===== src/rtl/dmem_responder.sv =====
// rtl/dmem_responder.sv - data-memory responder with wait states and RV32I lane access
module dmem_responder #(
    parameter int ADDR_W      = 8,
    parameter int WAIT_STATES = 2
) (
    input  logic              clk,
    input  logic              rst_n,
    input  logic              req_valid,
    output logic              req_ready,
    input  logic              req_wr,
    input  logic [1:0]        req_size,
    input  logic              req_unsigned,
    input  logic [ADDR_W-1:0] req_addr,
    input  logic [31:0]       req_wdata,
    output logic              rsp_valid,
    input  logic              rsp_ready,
    output logic [31:0]       rsp_rdata,
    output logic              rsp_err
);

    localparam int         DEPTH    = 2 ** (ADDR_W - 2);
    localparam logic [3:0] CNT_INIT = 4'(WAIT_STATES == 0 ? 0 : WAIT_STATES - 1);

    typedef enum logic [1:0] {
        S_IDLE   = 2'd0,
        S_WAIT   = 2'd1,
        S_ACCESS = 2'd2,
        S_RESP   = 2'd3
    } state_t;

    state_t              state_q, state_d;
    logic [3:0]          cnt_q, cnt_d;
    logic                wr_q, wr_d;
    logic [1:0]          size_q, size_d;
    logic                uns_q, uns_d;
    logic [ADDR_W-1:0]   addr_q, addr_d;
    logic [31:0]         wdata_q, wdata_d;
    logic [31:0]         rdata_q, rdata_d;
    logic                err_q, err_d;

    logic [31:0]         mem_q [DEPTH];
    logic [31:0]         word_rd;
    logic [31:0]         shifted;
    logic [31:0]         load_data;
    logic [31:0]         merged;
    logic                mem_we;
    logic                misaligned;

    assign req_ready = rst_n && (state_q == S_IDLE);
    assign rsp_valid = (state_q == S_RESP);
    assign rsp_rdata = rdata_q;
    assign rsp_err   = err_q;

    // Alignment check on the incoming request; size 3 is never legal
    always_comb begin
        misaligned = 1'b0;
        case (req_size)
            2'd0:    misaligned = 1'b0;
            2'd1:    misaligned = req_addr[0];
            2'd2:    misaligned = (req_addr[1:0] != 2'b00);
            default: misaligned = 1'b1;
        endcase
    end

    // Load lane extract with sign/zero extension, and store lane merge, from the addressed word
    always_comb begin
        word_rd   = mem_q[addr_q[ADDR_W-1:2]];
        shifted   = word_rd >> {addr_q[1:0], 3'b000};
        load_data = shifted;
        merged    = word_rd;
        case (size_q)
            2'd0: begin
                load_data = uns_q ? {24'h0, shifted[7:0]} : {{24{shifted[7]}}, shifted[7:0]};
                merged[{addr_q[1:0], 3'b000} +: 8] = wdata_q[7:0];
            end
            2'd1: begin
                load_data = uns_q ? {16'h0, shifted[15:0]} : {{16{shifted[15]}}, shifted[15:0]};
                merged[{addr_q[1], 4'b0000} +: 16] = wdata_q[15:0];
            end
            default: begin
                load_data = shifted;
                merged    = wdata_q;
            end
        endcase
    end

    // Write strobe: only a store that reaches its ACCESS edge outside reset touches RAM
    assign mem_we = rst_n && (state_q == S_ACCESS) && wr_q;

    // Next-state and datapath register updates
    always_comb begin
        state_d = state_q;
        cnt_d   = cnt_q;
        wr_d    = wr_q;
        size_d  = size_q;
        uns_d   = uns_q;
        addr_d  = addr_q;
        wdata_d = wdata_q;
        rdata_d = rdata_q;
        err_d   = err_q;
        case (state_q)
            S_IDLE: begin
                if (req_valid) begin
                    wr_d    = req_wr;
                    size_d  = req_size;
                    uns_d   = req_unsigned;
                    addr_d  = req_addr;
                    wdata_d = req_wdata;
                    if (misaligned) begin
                        rdata_d = 32'h0;
                        err_d   = 1'b1;
                        state_d = S_RESP;
                    end else if (WAIT_STATES == 0) begin
                        state_d = S_ACCESS;
                    end else begin
                        cnt_d   = CNT_INIT;
                        state_d = S_WAIT;
                    end
                end
            end
            S_WAIT: begin
                if (cnt_q == 4'd0) begin
                    state_d = S_ACCESS;
                end else begin
                    cnt_d = cnt_q - 4'd1;
                end
            end
            S_ACCESS: begin
                rdata_d = wr_q ? 32'h0 : load_data;
                err_d   = 1'b0;
                state_d = S_RESP;
            end
            S_RESP: begin
                if (rsp_ready) begin
                    state_d = S_IDLE;
                end
            end
            default: state_d = S_IDLE;
        endcase
    end

    // Control and response registers with synchronous reset
    always_ff @(posedge clk) begin
        if (!rst_n) begin
            state_q <= S_IDLE;
            cnt_q   <= 4'd0;
            rdata_q <= 32'h0;
            err_q   <= 1'b0;
            wr_q    <= 1'b0;
            size_q  <= 2'd0;
            uns_q   <= 1'b0;
            addr_q  <= '0;
            wdata_q <= 32'h0;
        end else begin
            state_q <= state_d;
            cnt_q   <= cnt_d;
            rdata_q <= rdata_d;
            err_q   <= err_d;
            wr_q    <= wr_d;
            size_q  <= size_d;
            uns_q   <= uns_d;
            addr_q  <= addr_d;
            wdata_q <= wdata_d;
        end
    end

    // RAM write port; contents survive reset
    always_ff @(posedge clk) begin
        if (mem_we) begin
            mem_q[addr_q[ADDR_W-1:2]] <= merged;
        end
    end

endmodule


===== config.mk =====
export PLATFORM = asap7
export DESIGN_NAME = dmem_responder
export DESIGN_NICKNAME = d
export VERILOG_FILES = /design/src/rtl/dmem_responder.sv
export SDC_FILE = /design/constraint.sdc
export NUM_CORES = 2
export LEC_CHECK = 0
export BUFFER_PORTS_ARGS = -buffer_cell BUFx2_ASAP7_75t_R
export CORE_ASPECT_RATIO = 0.7
export CORE_MARGIN = 1
export CORE_UTILIZATION = 35
export CORNER = BC
export CTS_CLUSTER_DIAMETER = 20
export CTS_CLUSTER_SIZE = 40
export DETAILED_ROUTE_END_ITERATION = 7
export GPL_ROUTABILITY_DRIVEN = 0
export MAX_ROUTING_LAYER = M5
export REMOVE_ABC_BUFFERS = 1
export SLEW_MARGIN = 20
export SYNTH_ARGS = -nofsm -noshare
export SYNTH_HDL_FRONTEND = slang
export SYNTH_SLANG_ARGS = --single-unit

===== constraint.sdc =====
# times in ps, capacitances in fF
create_clock -name clk -period 640 [get_ports clk]
set_input_delay 96 -clock clk [delete_from_list [all_inputs] [get_ports clk]]
set_output_delay 96 -clock clk [all_outputs]
set_load 10 [all_outputs]

==> key figures <==
Setup path
  • Cell with the largest stage delay on the worst path: DFFHQNx3
  • Flop2flop setup slack: approximately 40 ps
  • CP endpoint kind: register
  • CP max FO: 97
  • CP peak stage delay: between 90 and 100 ps
  • CP startpoint kind: register
  • CP arrival: slightly below 700 ps
  • Reg2Reg Depth: 13
  • Buf/Inv on CP: 4
  • Top delay family on crit path: compound AO/OA/AOI/OAI gates
  • Worst path required time: just over 700 ps
  • Most used cell, CP: OA211x2
  • Worst-path cell chain: BUFx24 -> BUFx16f -> OA211x2 -> OR3x1 -> OA211x2 -> OA21x2 -> OR3x1 -> NAND2x1 -> AO21x1 -> OA211x2 -> BUFx6f -> BUFx6f -> AOI21x1
  • Reg2reg end: mem_q[21][21]
  • Setup Crit Path Kind: register to register

STA
  • Setup tns final: 0 ps
  • Slew Limit Headroom: 18.2%
  • Final hold violations: 0
  • Slew @ Worst Pin: roughly 260 ps
  • RSZ-0062 raised after global routing: false
  • Fin. max-slew vios: 0
  • Setup-failing EPs final: 0
  • Max frequency: 1670 MHz
  • Crit path time final: between 600 and 700 ps
  • Fin Clk Skew: ~20 ps
  • Part of the cycle the worst path needs: approximately 94%

Layout
  • N_diodes: 0
  • Most frequent cells in the layout: DFFHQNx1 (2133), AND2x2 (2010), AOI21x1 (1514)
  • Commonest non-fill, non-tap cell in the layout: DFFHQNx1
  • Area grow syn2layout: 0.499%
  • Final instance area: approximately 1500 um2
  • Nets: 11200
  • Share of cells above drive strength 1: between 30% and 40%

GRT
  • GRT Util Overall: 14.7%
  • Global-route wire length before repair: roughly 62000 um
  • Grt ovf: 0
  • Largest net degree at the start of global routing: approximately 140
  • Vias in the first global route: between 80000 and 90000

Die
  • Core ar.: between 4000 and 5000 um2
  • Die width: between 80 and 90 um
  • Die Y: approximately 57 um
  • Initial core utilization: between 30% and 40%
  • Num rows: 203
  • Top Ports: between 80 and 90
  • Die area: 4590 um2

Clock tree
  • Clock latency on the worst-skew pair: 97 ps
  • Clk sinks: between 2000 and 2500
  • CTS buffer count: between 50 and 60
  • H-Tree Depth: 2
  • Hold buffer count at CTS: 31
  • Post_cts resized: 0
  • Post-CTS Setup Inserts: 0
  • CTS clock-pin slew for the worst setup and hold paths: 34 ps
  • Clk buf depth: 3
  • CTS tree: built
  • Root Driver: BUFx16f

Pwr
  • Net switching power: ~4 mW
  • Combinational fraction of design power: between 20% and 30%
  • Reg power frac: 45.8%
  • Cell Int Power: roughly 7.7 mW
  • PwrDens: about 7700 nW/um2
  • Pleak: 1090 nW
  • Clock network fraction of total power: approximately 25%
  • Peak supply drop: ~0.0037 V
  • Net Sw Frac: 34.0%

Logic synthesis
  • Top cell type's share of synthesized area: 41.2%
  • Largest area contributor in the netlist: DFFHQNx1
  • Yosys reg bits: about 2100
  • Synth area leaders: DFFHQNx1 (41%), AOI21x1 (12%), AND2x2 (12%)
  • YS warnings: 1
  • Post-Syn Area: 1510 um2
  • Post-synthesis instance total: 11700
  • Top FF cell, synth: DFFHQNx1
  • Asr flop ratio synth: 0%
  • Synthesized area per cell: ~0.13 um2
  • Seq/Total Area, Yosys: 41.2%
  • Synth unique cells: 39

Placed design
  • Post-DP Area: 1490 um2
  • Port Buf Inserts: 82
  • DP Wirelength: around 28000 um

Drt
  • Vias: between 100k and 150k
  • Routed WL: around 45000 um
  • Iteration-0 DRC Markers: around 2400
  • Vias/cell: ~9
  • Drt first pass iters: 5
  • WL/cell: between 3 and 4 um
  • Routed Antenna Nets: 0
  • Remaining DRCs: 0

Worst hold path
  • Worst hold path type: input port to register
  • Worst Hold End: wdata_q[14]
  • Min-delay src: req_wdata[14]
  • Min-Delay Path Depth: 2

Status
  • Status: finished, final reports clean

Flow run
  • Max-Cap Viols: 0
==> cell usage after synthesis, types with 6 or more instances <==
library cell / count
NAND2x1: 1020
OA211x2: 811
AO221x1: 50
AO21x1: 885
AO32x1: 26
OR2x2: 127
AO22x1: 11
INVx1: 698
AOI22x1: 6
OA21x2: 488
AND3x1: 82
OR3x1: 239
NOR2x1: 213
AND4x1: 8
OAI22x1: 34
AOI211x1: 44
OA33x2: 8
OAI21x1: 78
AND2x2: 2010
BUFx4f: 65
OA222x2: 14
BUFx2: 856
OR4x1: 27
BUFx6f: 43
AOI21x1: 1514
DFFHQNx1: 2137
BUFx3: 148
==> layer usage <==
metal  share of wire [%]  up-vias  track usage [%]  wire, um
M1                     -    37600                -         -
M2                    41    60700             28.3     18400
M3                    43     6640             20.5     19400
M4                    14      504             5.16      6300
M5                   1.9        0             1.43       861
M6                     0        0                -         0
M7                     0        -                -         0
==> power groups by stage <==
stage	registers [mW]	logic (mW)	clock network, mW
after floorplan	5.71	3.27	0
after global placement	5.58	3.41	0
after detailed placement	5.57	3.41	0
after CTS	5.36	3.42	2.90
after global routing	5.37	3.55	3.01
final	5.36	3.47	2.89
==> flip-flops by register name (all words and copies together) (netlist names), named ones only <==
signal	cells
addr_q	8
rsp_err	1
wr_q	1
size_q	2
wdata_q	32
rsp_rdata	32
uns_q	1
state_q	2
cnt_q	4
mem_q	2048
==> final cells by class <==
| cell class | instances | area [um2] |
|---|---|---|
| clock inverters | 3 | 0.627 |
| flip-flops and latches | 2137 | 623 |
| clock buffers | 84 | 27.0 |
| repair buffers | 487 | 48.1 |
| inverters | 699 | 30.7 |
| well taps | 713 | 20.8 |
| fillers | 19800 | 2780 |
| multi-input cells | 7721 | 768 |
==> worst max-delay path by stage <==
stage                   from            end  slack (ps)  depth (start not counted)
floorplan           register  mem_q[11][14]       -8784                         10
global placement    register   mem_q[13][4]         116                         12
detailed placement  register   mem_q[13][4]         114                         12
CTS                 register  mem_q[24][10]         106                         13
global route        register  mem_q[16][27]          49                         13
finish              register  mem_q[21][21]          40                         13
==> worst register-to-register path: cells and delay by family, from the launching register on <==
kind | cells | stage delay, ps
AO/OA/AOI/OAI | 6 | 254
buffers and inverters | 4 | 174
flip-flops | 1 | 93
AND/OR/NAND/NOR | 3 | 65
==> kinds of logic (layout without fill, tap and decap cells) <==
logic type | Yosys count | count (layout) | synth area share (%)
AOI/OAI and AO/OA | 3992 | 3992 | 29.2
and+or+nand+nor | 3729 | 3729 | 21.6
DFF | 2137 | 2137 | 41.2
buffers and inverters | 1812 | 1273 | 7.95
==> per-stage QoR <==
step           utilization (%)  instances  setup slack, ps  power, mW  hold slack (ps)
2_1_floorplan                -      10600            -8784       8.98             34.4
4_1_cts                   35.3      11800              106       11.7             1.15
5_1_grt                   35.3      11800             48.8       11.9             15.7
6_report                  35.3      11800             39.5       11.7             21.8
3_5_place_dp              34.6      11700              114       8.98             36.5
3_3_place_gp              34.6      11700              116       8.99             36.2
Note: power is estimated with default switching activity, not from simulation.
